**src/rtl/ahb_fabric_pkg.sv**
```systemverilog
// ahb_fabric_pkg
// Shared definitions for the single-master AHB fabric datapath:
//   - RESP_* : two-bit bus response encodings returned to the master
//   - dp_state_t : data-phase state of the fabric
package ahb_fabric_pkg;

    localparam logic [1:0] RESP_OKAY  = 2'b00;
    localparam logic [1:0] RESP_ERROR = 2'b01;
    localparam logic [1:0] RESP_RETRY = 2'b10;
    localparam logic [1:0] RESP_SPLIT = 2'b11;

    typedef enum logic [1:0] {
        DP_IDLE  = 2'd0,
        DP_SLAVE = 2'd1,
        DP_ERR1  = 2'd2,
        DP_ERR2  = 2'd3
    } dp_state_t;

endpackage : ahb_fabric_pkg

```
**src/rtl/ahb_addr_decoder.sv**
```systemverilog
// ahb_addr_decoder
// Combinational address decoder. The top SEL_W address bits form the
// slave index; indices at or above NUM_SLAVES are unmapped and fall to the
// fabric's built-in default slave.
// Ports:
//   addr   in  ADDR_W      master address
//   valid  in  1           master requests a transfer
//   sel    out NUM_SLAVES  one-hot slave select (zero when idle or unmapped)
//   idx    out SEL_W       raw slave index from the address
//   mapped out 1           index addresses a real slave
module ahb_addr_decoder
    import ahb_fabric_pkg::*;
#(
    parameter int NUM_SLAVES = 3,
    parameter int ADDR_W     = 16,
    parameter int SEL_W      = 2
) (
    input  logic [ADDR_W-1:0]     addr,
    input  logic                  valid,
    output logic [NUM_SLAVES-1:0] sel,
    output logic [SEL_W-1:0]      idx,
    output logic                  mapped
);

    logic [SEL_W-1:0] idx_s;
    logic             mapped_s;

    assign idx_s    = addr[ADDR_W-1 -: SEL_W];
    assign mapped_s = (32'(idx_s) < NUM_SLAVES);
    assign idx      = idx_s;
    assign mapped   = mapped_s;

    // One-hot select; only asserted for a valid, mapped request
    always_comb begin
        sel = '0;
        for (int k = 0; k < NUM_SLAVES; k++) begin
            if (valid && mapped_s && (32'(idx_s) == k)) begin
                sel[k] = 1'b1;
            end else begin
                sel[k] = 1'b0;
            end
        end
    end

endmodule : ahb_addr_decoder

```
**src/rtl/ahb_fabric_dp.sv**
```systemverilog
// ahb_fabric_dp
// Single-master, N-slave bus fabric datapath with pipelined address and data
// phases. The address phase decodes a one-hot slave select; the accepted
// owner is registered and, during the data phase, its read data, ready and
// response are steered back to the master. Unmapped addresses go to an
// internal default slave that answers with a two-cycle ERROR. A saturating
// counter tallies completed ERROR responses for debug.
// Ports:
//   clk, rst               clock, asynchronous active-high reset
//   Abus, addr_valid, write master address phase
//   bus_dout               master write data (data phase)
//   bus_din, rdyout, respout  read data / ready / response to master
//   address, wr_out, dataout  broadcast to every slave
//   slave_sel              one-hot address-phase select
//   rdin, rdy, resp        packed per-slave read data / ready / response
//   err_count              saturating count of completed ERROR responses
module ahb_fabric_dp
    import ahb_fabric_pkg::*;
#(
    parameter int NUM_SLAVES = 3,
    parameter int ADDR_W     = 16,
    parameter int DATA_W     = 32,
    parameter int SEL_W      = 2
) (
    input  logic                         clk,
    input  logic                         rst,
    input  logic [ADDR_W-1:0]            Abus,
    input  logic                         addr_valid,
    input  logic                         write,
    input  logic [DATA_W-1:0]            bus_dout,
    output logic [DATA_W-1:0]            bus_din,
    output logic                         rdyout,
    output logic [1:0]                   respout,
    output logic [ADDR_W-1:0]            address,
    output logic                         wr_out,
    output logic [DATA_W-1:0]            dataout,
    output logic [NUM_SLAVES-1:0]        slave_sel,
    input  logic [NUM_SLAVES*DATA_W-1:0] rdin,
    input  logic [NUM_SLAVES-1:0]        rdy,
    input  logic [NUM_SLAVES*2-1:0]      resp,
    output logic [7:0]                   err_count
);

    dp_state_t        state_r, state_nxt_s;
    logic [SEL_W-1:0] dsel_r, dsel_nxt_s;
    logic [7:0]       err_count_r;

    logic [SEL_W-1:0] idx_s;
    logic             mapped_s;
    logic             accept_s;
    logic [DATA_W-1:0] bus_din_s;
    logic             rdyout_s;
    logic [1:0]       respout_s;

    ahb_addr_decoder #(
        .NUM_SLAVES (NUM_SLAVES),
        .ADDR_W     (ADDR_W),
        .SEL_W      (SEL_W)
    ) u_dec (
        .addr   (Abus),
        .valid  (addr_valid),
        .sel    (slave_sel),
        .idx    (idx_s),
        .mapped (mapped_s)
    );

    // Slaves see the master's address phase and write data unchanged
    assign address = Abus;
    assign wr_out  = write;
    assign dataout = bus_dout;

    // A new address is only taken while the current data phase completes
    assign accept_s = addr_valid & rdyout_s;

    // Data-phase return path: owning slave in DP_SLAVE, default slave otherwise
    always_comb begin
        bus_din_s = '0;
        rdyout_s  = 1'b1;
        respout_s = RESP_OKAY;
        case (state_r)
            DP_IDLE: begin
                bus_din_s = '0;
                rdyout_s  = 1'b1;
                respout_s = RESP_OKAY;
            end
            DP_SLAVE: begin
                bus_din_s = rdin[int'(dsel_r)*DATA_W +: DATA_W];
                rdyout_s  = rdy[int'(dsel_r) +: 1];
                respout_s = resp[2*int'(dsel_r) +: 2];
            end
            DP_ERR1: begin
                bus_din_s = '0;
                rdyout_s  = 1'b0;
                respout_s = RESP_ERROR;
            end
            DP_ERR2: begin
                bus_din_s = '0;
                rdyout_s  = 1'b1;
                respout_s = RESP_ERROR;
            end
            default: begin
                bus_din_s = '0;
                rdyout_s  = 1'b1;
                respout_s = RESP_OKAY;
            end
        endcase
    end

    assign bus_din   = bus_din_s;
    assign rdyout    = rdyout_s;
    assign respout   = respout_s;
    assign err_count = err_count_r;

    // Next-state and owner selection
    always_comb begin
        state_nxt_s = state_r;
        dsel_nxt_s  = dsel_r;
        if (state_r == DP_ERR1) begin
            state_nxt_s = DP_ERR2;
        end else if (!rdyout_s) begin
            // Slave is inserting wait states: hold owner and state
            state_nxt_s = state_r;
        end else if (accept_s && mapped_s) begin
            state_nxt_s = DP_SLAVE;
            dsel_nxt_s  = idx_s;
        end else if (accept_s) begin
            state_nxt_s = DP_ERR1;
        end else begin
            state_nxt_s = DP_IDLE;
        end
    end

    // State and data-phase owner registers
    always_ff @(posedge clk or posedge rst) begin
        if (rst) begin
            state_r <= DP_IDLE;
            dsel_r  <= '0;
        end else begin
            state_r <= state_nxt_s;
            dsel_r  <= dsel_nxt_s;
        end
    end

    // Saturating count of completed ERROR responses (slave or default slave)
    always_ff @(posedge clk or posedge rst) begin
        if (rst) begin
            err_count_r <= 8'd0;
        end else if (rdyout_s && (respout_s == RESP_ERROR) && (err_count_r != 8'hFF)) begin
            err_count_r <= err_count_r + 8'd1;
        end else begin
            err_count_r <= err_count_r;
        end
    end

endmodule : ahb_fabric_dp
```
**config.mk**
```make
export PLATFORM = ihp-sg13g2
export DESIGN_NAME = ahb_fabric_dp
export DESIGN_NICKNAME = d
export VERILOG_FILES = /design/src/rtl/ahb_fabric_pkg.sv /design/src/rtl/ahb_addr_decoder.sv /design/src/rtl/ahb_fabric_dp.sv
export SDC_FILE = /design/constraint.sdc
export NUM_CORES = 1
export LEC_CHECK = 0
export BUFFER_PORTS_ARGS = -buffer_cell sg13g2_buf_2
export CAP_MARGIN = 20
export CORE_ASPECT_RATIO = 1.5
export CORE_MARGIN = 17
export CORE_UTILIZATION = 28
export CTS_CLUSTER_DIAMETER = 100
export DETAILED_ROUTE_END_ITERATION = 7
export PLACE_DENSITY = 0.71
export REMOVE_ABC_BUFFERS = 1
export SKIP_CTS_REPAIR_TIMING = 1
export SYNTH_ARGS = -nofsm -noshare
export SYNTH_HDL_FRONTEND = slang
export SYNTH_SLANG_ARGS = --single-unit
```
**constraint.sdc**
```tcl
create_clock -name clk -period 3.5 [get_ports clk]
set_clock_uncertainty 0.1 [all_clocks]
set_input_delay 0.35 -clock clk [delete_from_list [all_inputs] [get_ports clk]]
set_output_delay 0.35 -clock clk [all_outputs]
set_load 0.05 [all_outputs]
```
**ihp-sg13g2_excerpts/config.mk**
```make
# Excerpt of ihp-sg13g2/config.mk
# The design's config.mk overrides what is set with ?=.
export DONT_USE_CELLS += \
sg13g2_lgcp_1 \
sg13g2_sighold \
sg13g2_slgcp_1 \
sg13g2_dfrbp_2
export CORE_MARGIN ?= 17.5
export PLACE_DENSITY ?= 0.65
export MIN_ROUTING_LAYER    ?= Metal2
export MAX_ROUTING_LAYER    ?= Metal5
```
**ihp-sg13g2_excerpts/tech.lef**
```lef
# Excerpt of ihp-sg13g2/lef/sg13g2_tech.lef
LAYER Metal1
  TYPE ROUTING ;
  DIRECTION HORIZONTAL ;
  PITCH 0.42 ;
  WIDTH 0.16 ;
END Metal1
LAYER Metal2
  TYPE ROUTING ;
  DIRECTION VERTICAL ;
  PITCH 0.48 ;
  WIDTH 0.20 ;
END Metal2
LAYER Metal3
  TYPE ROUTING ;
  DIRECTION HORIZONTAL ;
  PITCH 0.42 ;
  WIDTH 0.20 ;
END Metal3
LAYER Metal4
  TYPE ROUTING ;
  DIRECTION VERTICAL ;
  PITCH 0.48 ;
  WIDTH 0.20 ;
END Metal4
LAYER Metal5
  TYPE ROUTING ;
  DIRECTION HORIZONTAL ;
  PITCH 0.42 ;
  WIDTH 0.20 ;
END Metal5
# Excerpt of ihp-sg13g2/lef/sg13g2_stdcell.lef
SITE CoreSite
  CLASS CORE ;
  SIZE 0.48 BY 3.78 ;
END CoreSite
```
**ihp-sg13g2_excerpts/setRC.tcl**
```tcl
# Excerpt of ihp-sg13g2/setRC.tcl
# Resistance in kohm and capacitance in pF, per um of wire. Final timing uses extracted values instead.
set_layer_rc -layer Metal2 -resistance 2.53519E-03 -capacitance 1.69121E-04
set_layer_rc -layer Metal3 -resistance 1.54329E-03 -capacitance 1.82832E-04
set_layer_rc -layer Metal4 -resistance 6.31424E-04 -capacitance 1.66454E-04
set_layer_rc -layer Metal5 -resistance 6.84051E-04 -capacitance 8.57431E-05
set_wire_rc -signal -resistance 2.07259E-03 -capacitance 1.73072E-04
set_wire_rc -clock -resistance 2.48603E-03 -capacitance 1.44812E-04
```
**ihp-sg13g2_excerpts/cells.lib**
```liberty
/* Excerpt of the cell library that the flow read, with its values unchanged. Cells: for some kinds
   of gate, the type with the most instances after synthesis (run 1). Some cells of the worst setup
   path after layout (run 1) are included. Some of that path's arcs have their delay table, with
   only the index points near the path's slews and loads. Of an arc's conditions, only those that
   set its delay on the path are kept. Everything else is left out. */
/* ihp-sg13g2/lib/sg13g2_stdcell_typ_1p20V_25C.lib */
library (sg13g2_stdcell_typ_1p20V_25C) {
  delay_model : table_lookup;
  capacitive_load_unit (1,pf);
  leakage_power_unit : "1pW";
  time_unit : "1ns";
  voltage_unit : "1V";
  nom_temperature : 25;
  nom_voltage : 1.2;
  operating_conditions (sg13g2_stdcell_typ_1p20V_25C) {
    process : 1;
    temperature : 25;
    voltage : 1.2;
  }
  lu_table_template (TIMING_DELAY_7x7ds1) {
    variable_1 : input_net_transition;
    variable_2 : total_output_net_capacitance;
  }
  cell (sg13g2_a21o_1) {
    area : 12.7008;
    pin (X) {
      direction : "output";
      function : "((A1*A2)+B1)";
      timing () {
        related_pin : "A2";
        timing_sense : positive_unate;
        timing_type : combinational;
        when : "!B1";
        cell_fall (TIMING_DELAY_7x7ds1) {
          index_1 ("0.0186, 0.0966");
          index_2 ("0.001, 0.0234");
          values ( \
            "0.100553, 0.165033", \
            "0.131804, 0.196942" \
          );
        }
      }
    }
    pin (A1) {
      direction : "input";
      capacitance : 0.00271758;
      rise_capacitance : 0.00270998;
      fall_capacitance : 0.00272519;
    }
    pin (A2) {
      direction : "input";
      capacitance : 0.00280734;
      rise_capacitance : 0.00285139;
      fall_capacitance : 0.00276328;
    }
    pin (B1) {
      direction : "input";
      capacitance : 0.00263163;
      rise_capacitance : 0.00269596;
      fall_capacitance : 0.00256731;
    }
  }
  cell (sg13g2_a21oi_1) {
    area : 9.072;
    pin (Y) {
      direction : "output";
      function : "!((A1*A2)+B1)";
      timing () {
        related_pin : "B1";
        timing_sense : negative_unate;
        timing_type : combinational;
        when : "(A1 * !A2)";
        cell_rise (TIMING_DELAY_7x7ds1) {
          index_1 ("0.0186, 0.0966");
          index_2 ("0.001, 0.0234");
          values ( \
            "0.0442518, 0.177882", \
            "0.0714742, 0.213119" \
          );
        }
      }
    }
    pin (A1) {
      direction : "input";
      capacitance : 0.00301392;
      rise_capacitance : 0.00298592;
      fall_capacitance : 0.00304192;
    }
    pin (A2) {
      direction : "input";
      capacitance : 0.00304949;
      rise_capacitance : 0.00309582;
      fall_capacitance : 0.00300316;
    }
    pin (B1) {
      direction : "input";
      capacitance : 0.00287829;
      rise_capacitance : 0.0029488;
      fall_capacitance : 0.00280779;
    }
  }
  cell (sg13g2_a22oi_1) {
    area : 10.8486;
    cell_leakage_power : 138.865;
    pin (Y) {
      direction : "output";
      function : "!((A1*A2)+(B1*B2))";
    }
    pin (A1) {
      direction : "input";
      capacitance : 0.00310361;
      rise_capacitance : 0.00308057;
      fall_capacitance : 0.00312665;
    }
    pin (A2) {
      direction : "input";
      capacitance : 0.00309569;
      rise_capacitance : 0.00314706;
      fall_capacitance : 0.00304433;
    }
    pin (B1) {
      direction : "input";
      capacitance : 0.00303787;
      rise_capacitance : 0.00317505;
      fall_capacitance : 0.0029007;
    }
    pin (B2) {
      direction : "input";
      capacitance : 0.00301539;
      rise_capacitance : 0.00307879;
      fall_capacitance : 0.002952;
    }
  }
  cell (sg13g2_buf_1) {
    area : 7.2576;
    cell_leakage_power : 110.317;
    pin (X) {
      direction : "output";
      function : "A";
      timing () {
        related_pin : "A";
        timing_sense : positive_unate;
        timing_type : combinational;
        cell_rise (TIMING_DELAY_7x7ds1) {
          index_1 ("0.0186, 0.0966, 0.174, 0.3294");
          index_2 ("0.001, 0.0234, 0.039, 0.0648");
          values ( \
            "0.0497009, 0.115315, 0.158891, 0.230819", \
            "0.0829743, 0.149228, 0.192875, 0.26469", \
            "0.103788, 0.170779, 0.214343, 0.286279", \
            "0.132908, 0.202704, 0.246186, 0.317797" \
          );
        }
      }
    }
    pin (A) {
      direction : "input";
      capacitance : 0.00226339;
      rise_capacitance : 0.00229273;
      fall_capacitance : 0.00223405;
    }
  }
  cell (sg13g2_buf_2) {
    area : 9.072;
    pin (X) {
      direction : "output";
      function : "A";
      timing () {
        related_pin : "A";
        timing_sense : positive_unate;
        timing_type : combinational;
        cell_fall (TIMING_DELAY_7x7ds1) {
          index_1 ("0.0186, 0.0966");
          index_2 ("0.0468, 0.078, 0.1296");
          values ( \
            "0.122568, 0.157706, 0.215185", \
            "0.160149, 0.195372, 0.252816" \
          );
        }
      }
    }
    pin (A) {
      direction : "input";
      capacitance : 0.00261926;
      rise_capacitance : 0.002663;
      fall_capacitance : 0.00257552;
    }
  }
  cell (sg13g2_dfrbpq_1) {
    area : 48.9888;
    pin (Q) {
      direction : "output";
      function : "IQ";
      timing () {
        related_pin : "CLK";
        timing_sense : non_unate;
        timing_type : rising_edge;
        cell_rise (TIMING_DELAY_7x7ds1) {
          index_1 ("0.0186, 0.0966");
          index_2 ("0.039, 0.0648");
          values ( \
            "0.264872, 0.336742", \
            "0.303134, 0.374646" \
          );
        }
      }
    }
    pin (CLK) {
      direction : "input";
      capacitance : 0.00276968;
      rise_capacitance : 0.00296935;
      fall_capacitance : 0.00253673;
    }
    pin (D) {
      direction : "input";
      capacitance : 0.00141962;
      rise_capacitance : 0.00140953;
      fall_capacitance : 0.00142972;
    }
    pin (RESET_B) {
      direction : "input";
      capacitance : 0.00508666;
      rise_capacitance : 0.00509659;
      fall_capacitance : 0.00507838;
    }
    ff (IQ,IQN) {
      clear : "RESET_B'";
      clocked_on : "CLK";
      next_state : "D";
    }
  }
  cell (sg13g2_mux2_1) {
    area : 18.144;
    cell_leakage_power : 246.339;
    pin (X) {
      direction : "output";
      function : "(!S*A0)+(S*A1)";
    }
    pin (A0) {
      direction : "input";
      capacitance : 0.00278055;
      rise_capacitance : 0.00282301;
      fall_capacitance : 0.00273808;
    }
    pin (A1) {
      direction : "input";
      capacitance : 0.00288461;
      rise_capacitance : 0.0029269;
      fall_capacitance : 0.00284232;
    }
    pin (S) {
      direction : "input";
      capacitance : 0.00505031;
      rise_capacitance : 0.00509659;
      fall_capacitance : 0.00500403;
    }
  }
  cell (sg13g2_nor2_1) {
    area : 7.2576;
    cell_leakage_power : 82.9235;
    pin (Y) {
      direction : "output";
      function : "!(A+B)";
    }
    pin (A) {
      direction : "input";
      capacitance : 0.00304068;
      rise_capacitance : 0.00301218;
      fall_capacitance : 0.00306918;
    }
    pin (B) {
      direction : "input";
      capacitance : 0.00291906;
      rise_capacitance : 0.00299277;
      fall_capacitance : 0.00284534;
    }
  }
  cell (sg13g2_nor2b_1) {
    area : 9.072;
    pin (Y) {
      direction : "output";
      function : "!(A+!B_N)";
      timing () {
        related_pin : "A";
        timing_sense : negative_unate;
        timing_type : combinational;
        cell_fall (TIMING_DELAY_7x7ds1) {
          index_1 ("0.0966, 0.174, 0.3294");
          index_2 ("0.001, 0.0234, 0.039");
          values ( \
            "0.0430792, 0.119788, 0.157283", \
            "0.0544813, 0.15415, 0.198173", \
            "0.0687593, 0.205549, 0.262289" \
          );
        }
      }
    }
    pin (A) {
      direction : "input";
      capacitance : 0.00292348;
      rise_capacitance : 0.00299738;
      fall_capacitance : 0.00284958;
    }
    pin (B_N) {
      direction : "input";
      capacitance : 0.00226593;
      rise_capacitance : 0.00229613;
      fall_capacitance : 0.00223574;
    }
  }
}
```
======== The excerpt's cells in the synthesized netlist (run 1) ========
cells by type
  cell              number  area (um^2)
  buf_1             58      420.9
  nor2_1            42      304.8
  mux2_1            35      635.0
  a22oi_1           34      368.9
  dfrbpq_1          12      587.9
  a21oi_1           11      99.8
  nor2b_1           9       81.6
  buf_2             4       36.3
  a21o_1            1       12.7
  other types (16)  38      395.5
  total             244     2943.5

======== Worst setup path after layout (run 1), arc by arc ========
With extracted wires. A load is pins plus wire; the timer also models wire resistance, so a delay can differ from the table's value at that load.
launch
  kind .................................... flip-flop to output port
  launch clock arrival .................... 0.1760 ns
arcs
  cell      timing arc  transitions   wire delay to the input (ns)  input slew (ns)  fanout  load capacitance (pF)  cell delay (ns)
  dfrbpq_1  CLK to Q    rise to rise  0.0000                        0.0466           8       0.0430                 0.2896
  buf_1     A to X      rise to rise  0.0001                        0.1792           8       0.0370                 0.2094
  buf_1     A to X      rise to rise  0.0007                        0.1567           8       0.0575                 0.2604
  nor2b_1   A to Y      rise to fall  0.0004                        0.2384           1       0.0045                 0.0782
  a21oi_1   B1 to Y     fall to rise  0.0000                        0.0566           2       0.0079                 0.0999
  a21oi_1   A2 to Y     rise to fall  0.0001                        0.0957           1       0.0031                 0.0820
  a21o_1    A2 to X     fall to fall  0.0000                        0.0657           1       0.0054                 0.1321
  buf_2     A to X      fall to fall  0.0000                        0.0340           1       0.0517                 0.1350
end of the path
  arrival time ............................ 1.4646 ns
  required time ........................... 3.0500 ns
  slack ................................... 1.5854 ns

==> results.json, run 1 <==
{
  "cts_buffers": 3,
  "tightest_slew_ns": 0.239,
  "rsz0062_at_grt": "no",
  "fin_nets": 518,
  "drt_iter0_drc": 102,
  "arrival_ns": 1.46,
  "ys.flop_type": "dfrbpq_1",
  "ios": 252,
  "drv_slew": 0,
  "clock_power_share": 0.041,
  "vias": 2108,
  "crit_family": "buffers and inverters",
  "ir_drop_uv": 2940,
  "drive_gt1_frac": 0.448,
  "fillers": 670,
  "yosys_warnings": 1,
  "fin_ws_ns": 1.59,
  "finalCritPeriodShare": 0.547,
  "track_usage": 0.0856,
  "tritoncts": "done",
  "finalSetupTns_ns": 0,
  "synthTopCellsByCount": "buf_1, nor2_1, mux2_1",
  "synth_comb_area_leader": "multiplexers",
  "leakage_nw": 397,
  "wirelength_um": 12400,
  "rows": 32,
  "max_stage_delay_ns": 0.29,
  "place_congestion": 0.564,
  "critPathBufInv": 3,
  "well_tap_count": 0,
  "firstDrtPassIters": 4,
  "cts_root_buffer": "buf_4",
  "p_comb_frac": 0.764,
  "dpl_worst_slack_ns": 1.75,
  "startpoint_type": "register",
  "dp_hpwl_um": 11000,
  "start_util": 0.293,
  "synth-compound-area-share": 0.172,
  "dieArea_um2": 18800,
  "fin_crit_ns": 1.91,
  "hp-class": "register to register",
  "syn_to_final_growth_pct": 37.5,
  "synthMuxAreaShare": 0.216,
  "path_clk_slew_ns": 0.05,
  "crit_path_cell_trace": "buf_1, buf_1, nor2b_1, a21oi_1, a21oi_1, a21o_1, buf_2",
  "cp_max_fo": 8,
  "wl_per_cell_um": 34.6,
  "chipWidth_um": 118,
  "post-route-util": 0.403,
  "switching_share": 0.540,
  "synth_cell_types": 25,
  "drcViolationCount": 0,
  "power-per-cell-area_nw_per_um2": 367,
  "grt_start_max_net_pins": 9,
  "htreeDepth": 1,
  "status": "completed",
  "ys_seq_area_frac": 0.200,
  "maxCapViolations": 0,
  "clock_path_buffers": 2,
  "synth_area_per_cell_um2": 12.1,
  "port_buffers": 157,
  "diodes": 0,
  "grt_pass1_wl_um": 17000,
  "setup_viol": 0,
  "drt.antenna.violating_nets": 0,
  "avgViaCountPerCell": 5.87,
  "synth_largest_area_cell": "mux2_1",
  "coreArea_um2": 10000,
  "worst-setup-path-type": "register to primary output",
  "endpoint_kind": "primary output",
  "yosys.area.top_type_share": 0.216,
  "cts_sinks": 12,
  "worstPathRequired_ns": 3.05,
  "hold_violations": 0,
  "slew_headroom": 0.905,
  "synth_xor_area_frac": 0.0247,
  "die_h_um": 160,
  "drv_fanout": 0,
  "first_global_vias": 2280,
  "power_frac_seq": 0.195,
  "synthSimpleGateAreaFrac": 0.204,
  "ys_ff_latch": 12,
  "synth_area_leaders": "mux2_1, dfrbpq_1, buf_1, a22oi_1, nor2_1",
  "yosysMostFrequentCell": "buf_1",
  "grt.overflow.total": 0,
  "grt_antenna_before_repair": 0,
  "power.internal_uw": 682,
  "syn_area_um2": 2940,
  "fmax_mhz": 522,
  "power_switching_uw": 802,
  "syn_inst": 244,
  "clk_latency_ns": 0.18,
  "critPathSlowestCell": "dfrbpq_1"
}
## metrics by stage
step / area [um2] / power (mW) / hold slack (ns) / cells
final: 4050 / 1.48 / 0.198 / 359
after floorplan: 2430 / 1.09 / 0.212 / 179
after global routing: 4050 / 1.58 / 0.217 / 359
after CTS: 4050 / 1.49 / 0.198 / 359
after detailed placement: 4000 / 1.43 / 0.182 / 356
after global placement: 4000 / 1.42 / 0.181 / 356
## cells in the final DEF, fill, tap and decap left out, types with 6 or more instances in the layout
| cell | n |
|---|---|
| mux2_1 | 35 |
| dfrbpq_1 | 12 |
| nor2b_1 | 9 |
| buf_2 | 157 |
| a21oi_1 | 11 |
| buf_1 | 20 |
| a22oi_1 | 34 |
| inv_1 | 6 |
| nor2_1 | 42 |
## cells by family (layout without fill, tap and decap cells)
kind of cell | Yosys count | count (layout)
and+or+nand+nor | 73 | 73
buffers and inverters | 71 | 186
AOI/OAI and AO/OA | 48 | 48
muxes | 35 | 35
DFF | 12 | 12
xor gates and xnor gates | 5 | 5
## worst paths after layout
kind                                    from      endpoint  cells past startpoint  slack [ns]
worst max register to register     dsel_r[0]  err_count[5]                      8        1.77
max in group asynchronous                rst  err_count[6]                      3        2.62
worst min register to register  err_count[5]  err_count[5]                      1        0.20
min in group asynchronous                rst     dsel_r[1]                      2        0.38
worst min-delay path            err_count[5]  err_count[5]                      1        0.20
worst max-delay path               dsel_r[0]    respout[0]                      7        1.59
## registers in the layout (all words and copies together) (netlist names)
| signal | count |
|---|---|
| state_r | 2 |
| dsel_r | 2 |
| err_count | 8 |
## layout make-up
type	instances	area [um2]	area share
clock buffers	3	43.5	0.0108
inverters	6	32.7	0.00807
multi-input cells	161	1810	0.448
flip-flops and latches	12	588	0.145
repair buffers	177	1570	0.388
## power groups by stage
stage	sequential (mW)	clock [mW]	combinational [mW]
CTS	0.290	0.0624	1.14
global route	0.297	0.0675	1.21
finish	0.290	0.0615	1.13
floorplan	0.358	0	0.735
global placement	0.289	0	1.13
detailed placement	0.292	0	1.14
## routing by layer
metal   part of all wire  vias to the layer above  track usage  wire (um)
Metal5             0.094                        -       0.0312       1170
Metal4             0.012                       26            0        151
Metal3              0.49                       59        0.150       6120
Metal2              0.40                      983        0.157       4970
Metal1                 -                     1040            -          -
Note: power is estimated with default switching activity, not from simulation.
==> inputs of run 2 (changes only) <==
PLACE_DENSITY = 0.74   (was 0.71)
clock period = 1.75 ns   (was 3.5 ns; I/O delays follow)
==> run 2 against run 1 <==
Effect of this change:
- critical path depth shrank 1
- combinational power grew 110%
- first-iteration DRC count increased by 36%
- largest cell class unchanged
- sequential cell count is the same
- worst setup slack got worse by 1.5 ns
- largest power group unchanged
- sequential power rose by 98%
- hold slack lost 0.10 ns
- die area stayed put
- register-to-register slack lost 1.5 ns
- non-clock buffer count increased by 5
==> results.json, run 2 (synthesis gave the netlist of run 1 again) <==
{
  "status": "completed",
  "crit_path_start": "dsel_r[0]",
  "port_buffers": 157,
  "cp_common_cell": "buf_2",
  "largest_register_ff_count": 8,
  "r2r_slack_ns": 0.25,
  "wirelength_um": 12700,
  "clk_latency_ns": 0.17,
  "start_util": 0.293,
  "grt_pass1_wl_um": 17700,
  "diodes": 0,
  "cts_root_buffer": "buf_4",
  "dpl_worst_slack_ns": 0.223,
  "chipWidth_um": 118,
  "grt_antenna_before_repair": 0,
  "path_clk_slew_ns": 0.04,
  "startpoint_type": "register",
  "cts_buffers": 3,
  "syn_to_final_growth_pct": 39.6,
  "worstPathRequired_ns": 1.47,
  "leakage_nw": 393,
  "arrival_ns": 1.35,
  "power-per-cell-area_nw_per_um2": 735,
  "cts_sinks": 12,
  "crit_path_cell_trace": "buf_2, buf_1, mux2_1, a22oi_1, nor2_1, buf_2",
  "dp_hpwl_um": 11400,
  "holdWs_ns": 0.0977,
  "clock_path_buffers": 2,
  "ios": 252,
  "layout_common_cells": "buf_2, nor2_1, mux2_1, a22oi_1, buf_1",
  "drive_gt1_frac": 0.456,
  "avgViaCountPerCell": 5.87,
  "fillers": 673,
  "worst-setup-path-type": "register to primary output",
  "htreeDepth": 1,
  "hp-class": "input pin to register",
  "place_congestion": 0.573,
  "maxCapViolations": 0,
  "critPathCapture": "bus_din[1]",
  "fmax_mhz": 616,
  "drv_fanout": 0,
  "drt.antenna.violating_nets": 0,
  "vias": 2138,
  "well_tap_count": 0,
  "grt_start_max_net_pins": 9,
  "cp_max_fo": 8,
  "finalCritPeriodShare": 0.928,
  "endpoint_kind": "primary output",
  "crit_family": "buffers and inverters",
  "wl_per_cell_um": 35.0,
  "drv_slew": 0,
  "path_depth": 6,
  "track_usage": 0.0888,
  "drt_iter0_drc": 139,
  "hold_violations": 0,
  "critPathBufInv": 3,
  "dieArea_um2": 18800,
  "final_common_cell": "buf_2",
  "tightest_slew_ns": 0.399,
  "die_h_um": 160,
  "rsz0062_at_grt": "no",
  "grt.overflow.total": 0,
  "rows": 32,
  "ir_drop_uv": 5270,
  "drcViolationCount": 0,
  "first_global_vias": 2326,
  "max_stage_delay_ns": 0.27,
  "fin_nets": 523,
  "coreArea_um2": 10000,
  "tritoncts": "done",
  "setup_viol": 0,
  "r2r_cells": 6,
  "firstDrtPassIters": 4,
  "slew_headroom": 0.841,
  "reg2reg_to": "err_count[6]",
  "timing.rr.start": "dsel_r[0]",
  "fin_ws_ns": 0.126,
  "fin_crit_ns": 1.62,
  "critPathSlowestCell": "dfrbpq_1"
}
-- run 2: where the power goes --
group          internal [mW]  total, mW  switching [mW]
clock network         0.0631      0.121          0.0576
logic                  0.843       2.33            1.48
registers              0.501      0.573          0.0718
-- run 2: worst min-delay path by stage --
stage,from,endpoint,depth (start not counted)
floorplan,Abus[15],state_r[1],2
global placement,err_count[3],err_count[3],1
detailed placement,err_count[3],err_count[3],1
CTS,addr_valid,state_r[1],3
global route,addr_valid,state_r[1],3
finish,addr_valid,state_r[1],3
-- run 2: metrics by stage --
stage	instances	util	power (mW)	TNS, ns	area [um2]
after floorplan	179	-	2.19	-20.09	2430
after global placement	361	0.404	2.87	0	4060
after detailed placement	361	0.404	2.91	0	4060
after CTS	364	0.408	3.03	0	4100
after global routing	364	0.409	3.22	0	4110
final	364	0.409	3.02	0	4110
-- run 2: final cells by class --
class	count	area, um2	share of cell area
Inverter	6	32.7	0.00795
Clock buffer	3	43.5	0.0106
Multi-Input combinational cell	161	1820	0.442
Timing Repair Buffer	182	1630	0.396
Sequential cell	12	588	0.143
-- run 2: routing by layer --
metal   vias up  wire (um)  share of wire  global-route usage
Metal1     1051          -              -                   -
Metal2      999       5490           0.43               0.176
Metal3       56       5820           0.46               0.142
Metal4       32         81         0.0064                   0
Metal5        -       1350           0.11              0.0364
-- run 2: worst reg2reg max path, delay by kind of cell, from the launching register on --
kind	cells	stage delay [ns]
AOI/OAI and AO/OA	2	0.47
buffers and inverters	2	0.35
and+or+nand+nor	2	0.21
DFF	1	0.27
==> inputs of run 3 (changes only) <==
ABC_AREA = 1   (was default)
CAP_MARGIN = 10   (was 20)
PLACE_DENSITY = 0.71   (was 0.74)
SETUP_SLACK_MARGIN = 0.2   (was default)
==> run 3 against run 2 <==
Effect of this change:
- clock power down 3%
- via count grew 11%
- hold slack better by 0.0025 ns
- area after synthesis grew 11%
==> results.json, run 3 <==
{
  "status": "completed",
  "dieArea_um2": 20400,
  "worstPathRequired_ns": 1.47,
  "ios": 252,
  "hold_violations": 0,
  "finalSetupTns_ns": 0,
  "cts_sinks": 12,
  "switching_share": 0.569,
  "clock_path_buffers": 2,
  "timing.rr.start": "dsel_r[0]",
  "power.internal_mw": 1.35,
  "clk_latency_ns": 0.17,
  "fmax_mhz": 691,
  "power-per-cell-area_nw_per_um2": 693,
  "power_frac_seq": 0.187,
  "r2r_cells": 10,
  "grt_pass1_wl_um": 17800,
  "coreArea_um2": 11300,
  "chipWidth_um": 122,
  "dp_hpwl_um": 11500,
  "fin_nets": 619,
  "startpoint_type": "register",
  "endpoint_kind": "primary output",
  "r2r_slack_ns": 0.41,
  "cp_common_cell": "buf_1",
  "first_global_vias": 2512,
  "tightest_slew_ns": 0.242,
  "cp_max_fo": 8,
  "ys_seq_area_frac": 0.179,
  "drv_fanout": 0,
  "worst-setup-path-type": "register to primary output",
  "cts_root_buffer": "buf_4",
  "setup_viol": 0,
  "syn_area_um2": 3280,
  "p_comb_frac": 0.776,
  "post-route-util": 0.401,
  "critPathBufInv": 4,
  "drt_iter0_drc": 85,
  "grt_antenna_before_repair": 0,
  "yosys_warnings": 1,
  "syn_inst": 335,
  "finalCritPeriodShare": 0.827,
  "well_tap_count": 0,
  "ir_drop_uv": 6150,
  "reg2reg_to": "err_count[3]",
  "drt.antenna.violating_nets": 0,
  "hp-start": "addr_valid",
  "synth_area_per_cell_um2": 9.79,
  "avgViaCountPerCell": 5.15,
  "wirelength_um": 12900,
  "place_congestion": 0.564,
  "drcViolationCount": 0,
  "synth_largest_area_cell": "nand2b_1",
  "clock_power_share": 0.037,
  "yosys.area.top_type_share": 0.185,
  "synth_area_leaders": "nand2b_1, dfrbpq_1, nand2_1, buf_1, nand3_1",
  "maxCapViolations": 0,
  "crit_family": "buffers and inverters",
  "power_switching_mw": 1.79,
  "holdPathStages": 3,
  "rsz0062_at_grt": "no",
  "tritoncts": "done",
  "htreeDepth": 1,
  "ys.flop_type": "dfrbpq_1",
  "max_stage_delay_ns": 0.24,
  "synthTopCellsByCount": "nand2b_1, nand2_1, buf_1",
  "grt.overflow.total": 0,
  "path_clk_slew_ns": 0.04,
  "start_util": 0.290,
  "hp-class": "input pin to register",
  "cts_buffers": 3,
  "port_buffers": 157,
  "drv_slew": 0,
  "syn_to_final_growth_pct": 38.2,
  "holdPathEnd": "state_r[1]",
  "diodes": 0,
  "fillers": 774,
  "ys_ff_latch": 12,
  "critPathSlowestCell": "dfrbpq_2",
  "drive_gt1_frac": 0.391,
  "fin_crit_ns": 1.45,
  "vias": 2370,
  "synth_cell_types": 23,
  "largest_register_ff_count": 8,
  "arrival_ns": 1.17,
  "leakage_nw": 443,
  "crit_path_cell_trace": "inv_4, buf_1, buf_1, nand2b_1, nand3_1, a21oi_1, buf_2",
  "final_common_cell": "buf_2",
  "slew_headroom": 0.903,
  "rows": 34,
  "die_h_um": 167,
  "firstDrtPassIters": 4,
  "yosysMostFrequentCell": "nand2b_1",
  "track_usage": 0.0793,
  "layout_common_cells": "buf_2, nand2b_1, nand2_1, nand3_1, a21oi_1",
  "wl_per_cell_um": 28.1,
  "grt_start_max_net_pins": 9
}
==> run 3: tightest hold or removal path: cells and delay by family <==
| kind | cells | cell delay [ns] |
|---|---|---|
| AND/OR/NAND/NOR | 1 | 0.04 |
| AO/OA/AOI/OAI | 1 | 0.06 |
| buffers and inverters | 1 | 0.06 |
==> run 3: area by class of cell <==
cell class,instances,area (um2),share of cell area
Multi-Input combinational cell,244,2130,0.469
Timing Repair Buffer,188,1690,0.373
Sequential cell,12,591,0.131
Inverter,13,79.8,0.0176
Clock buffer,3,43.5,0.00961
==> run 3: how the worst max path moves through the flow <==
stage / start / to / slack (ns) / depth (start not counted)
finish: dsel_r[0] / bus_din[17] / 0.30 / 7
global route: dsel_r[0] / bus_din[8] / 0.20 / 7
CTS: dsel_r[0] / bus_din[12] / 0.13 / 8
detailed placement: dsel_r[0] / bus_din[12] / 0.33 / 8
global placement: dsel_r[0] / bus_din[12] / 0.37 / 8
floorplan: dsel_r[0] / err_count[0] / -0.28 / 9
==> run 3: layer usage <==
layer | track usage | vias up | wire length, um
Metal1 | - | 1283 | -
Metal3 | 0.137 | 38 | 6190
Metal2 | 0.164 | 1035 | 6000
Metal4 | 0 | 14 | 94
Metal5 | 0.0163 | - | 655
==> run 3: power groups by stage <==
stage | combinational [mW] | sequential (mW) | clock, mW
2_1_floorplan | 1.49 | 0.686 | 0
3_3_place_gp | 2.37 | 0.586 | 0
3_5_place_dp | 2.40 | 0.590 | 0
4_1_cts | 2.40 | 0.586 | 0.119
5_1_grt | 2.64 | 0.605 | 0.126
6_report | 2.44 | 0.586 | 0.117
==> run 3: cells by family (layout without fill, tap and decap cells) <==
group                     after synthesis  count (layout)  share of synthesized area
DFF                                    12              12                      0.179
buffers and inverters                  79             204                      0.172
AOI/OAI and AO/OA                      41              41                      0.116
xor gates and xnor gates                4               4                     0.0177
and+or+nand+nor                       199             199                      0.515
==> run 3: per-stage QoR <==
stage / total power [mW] / instances / instance area, um2 / hold slack (ns) / setup slack [ns]
after CTS: 3.11 / 460 / 4490 / 0.100 / 0.131
after global placement: 2.95 / 456 / 4430 / 0.191 / 0.368
after floorplan: 2.18 / 269 / 2790 / 0.193 / -0.280
final: 3.14 / 460 / 4530 / 0.100 / 0.303
after global routing: 3.38 / 460 / 4530 / 0.111 / 0.203
after detailed placement: 2.99 / 457 / 4440 / 0.199 / 0.325
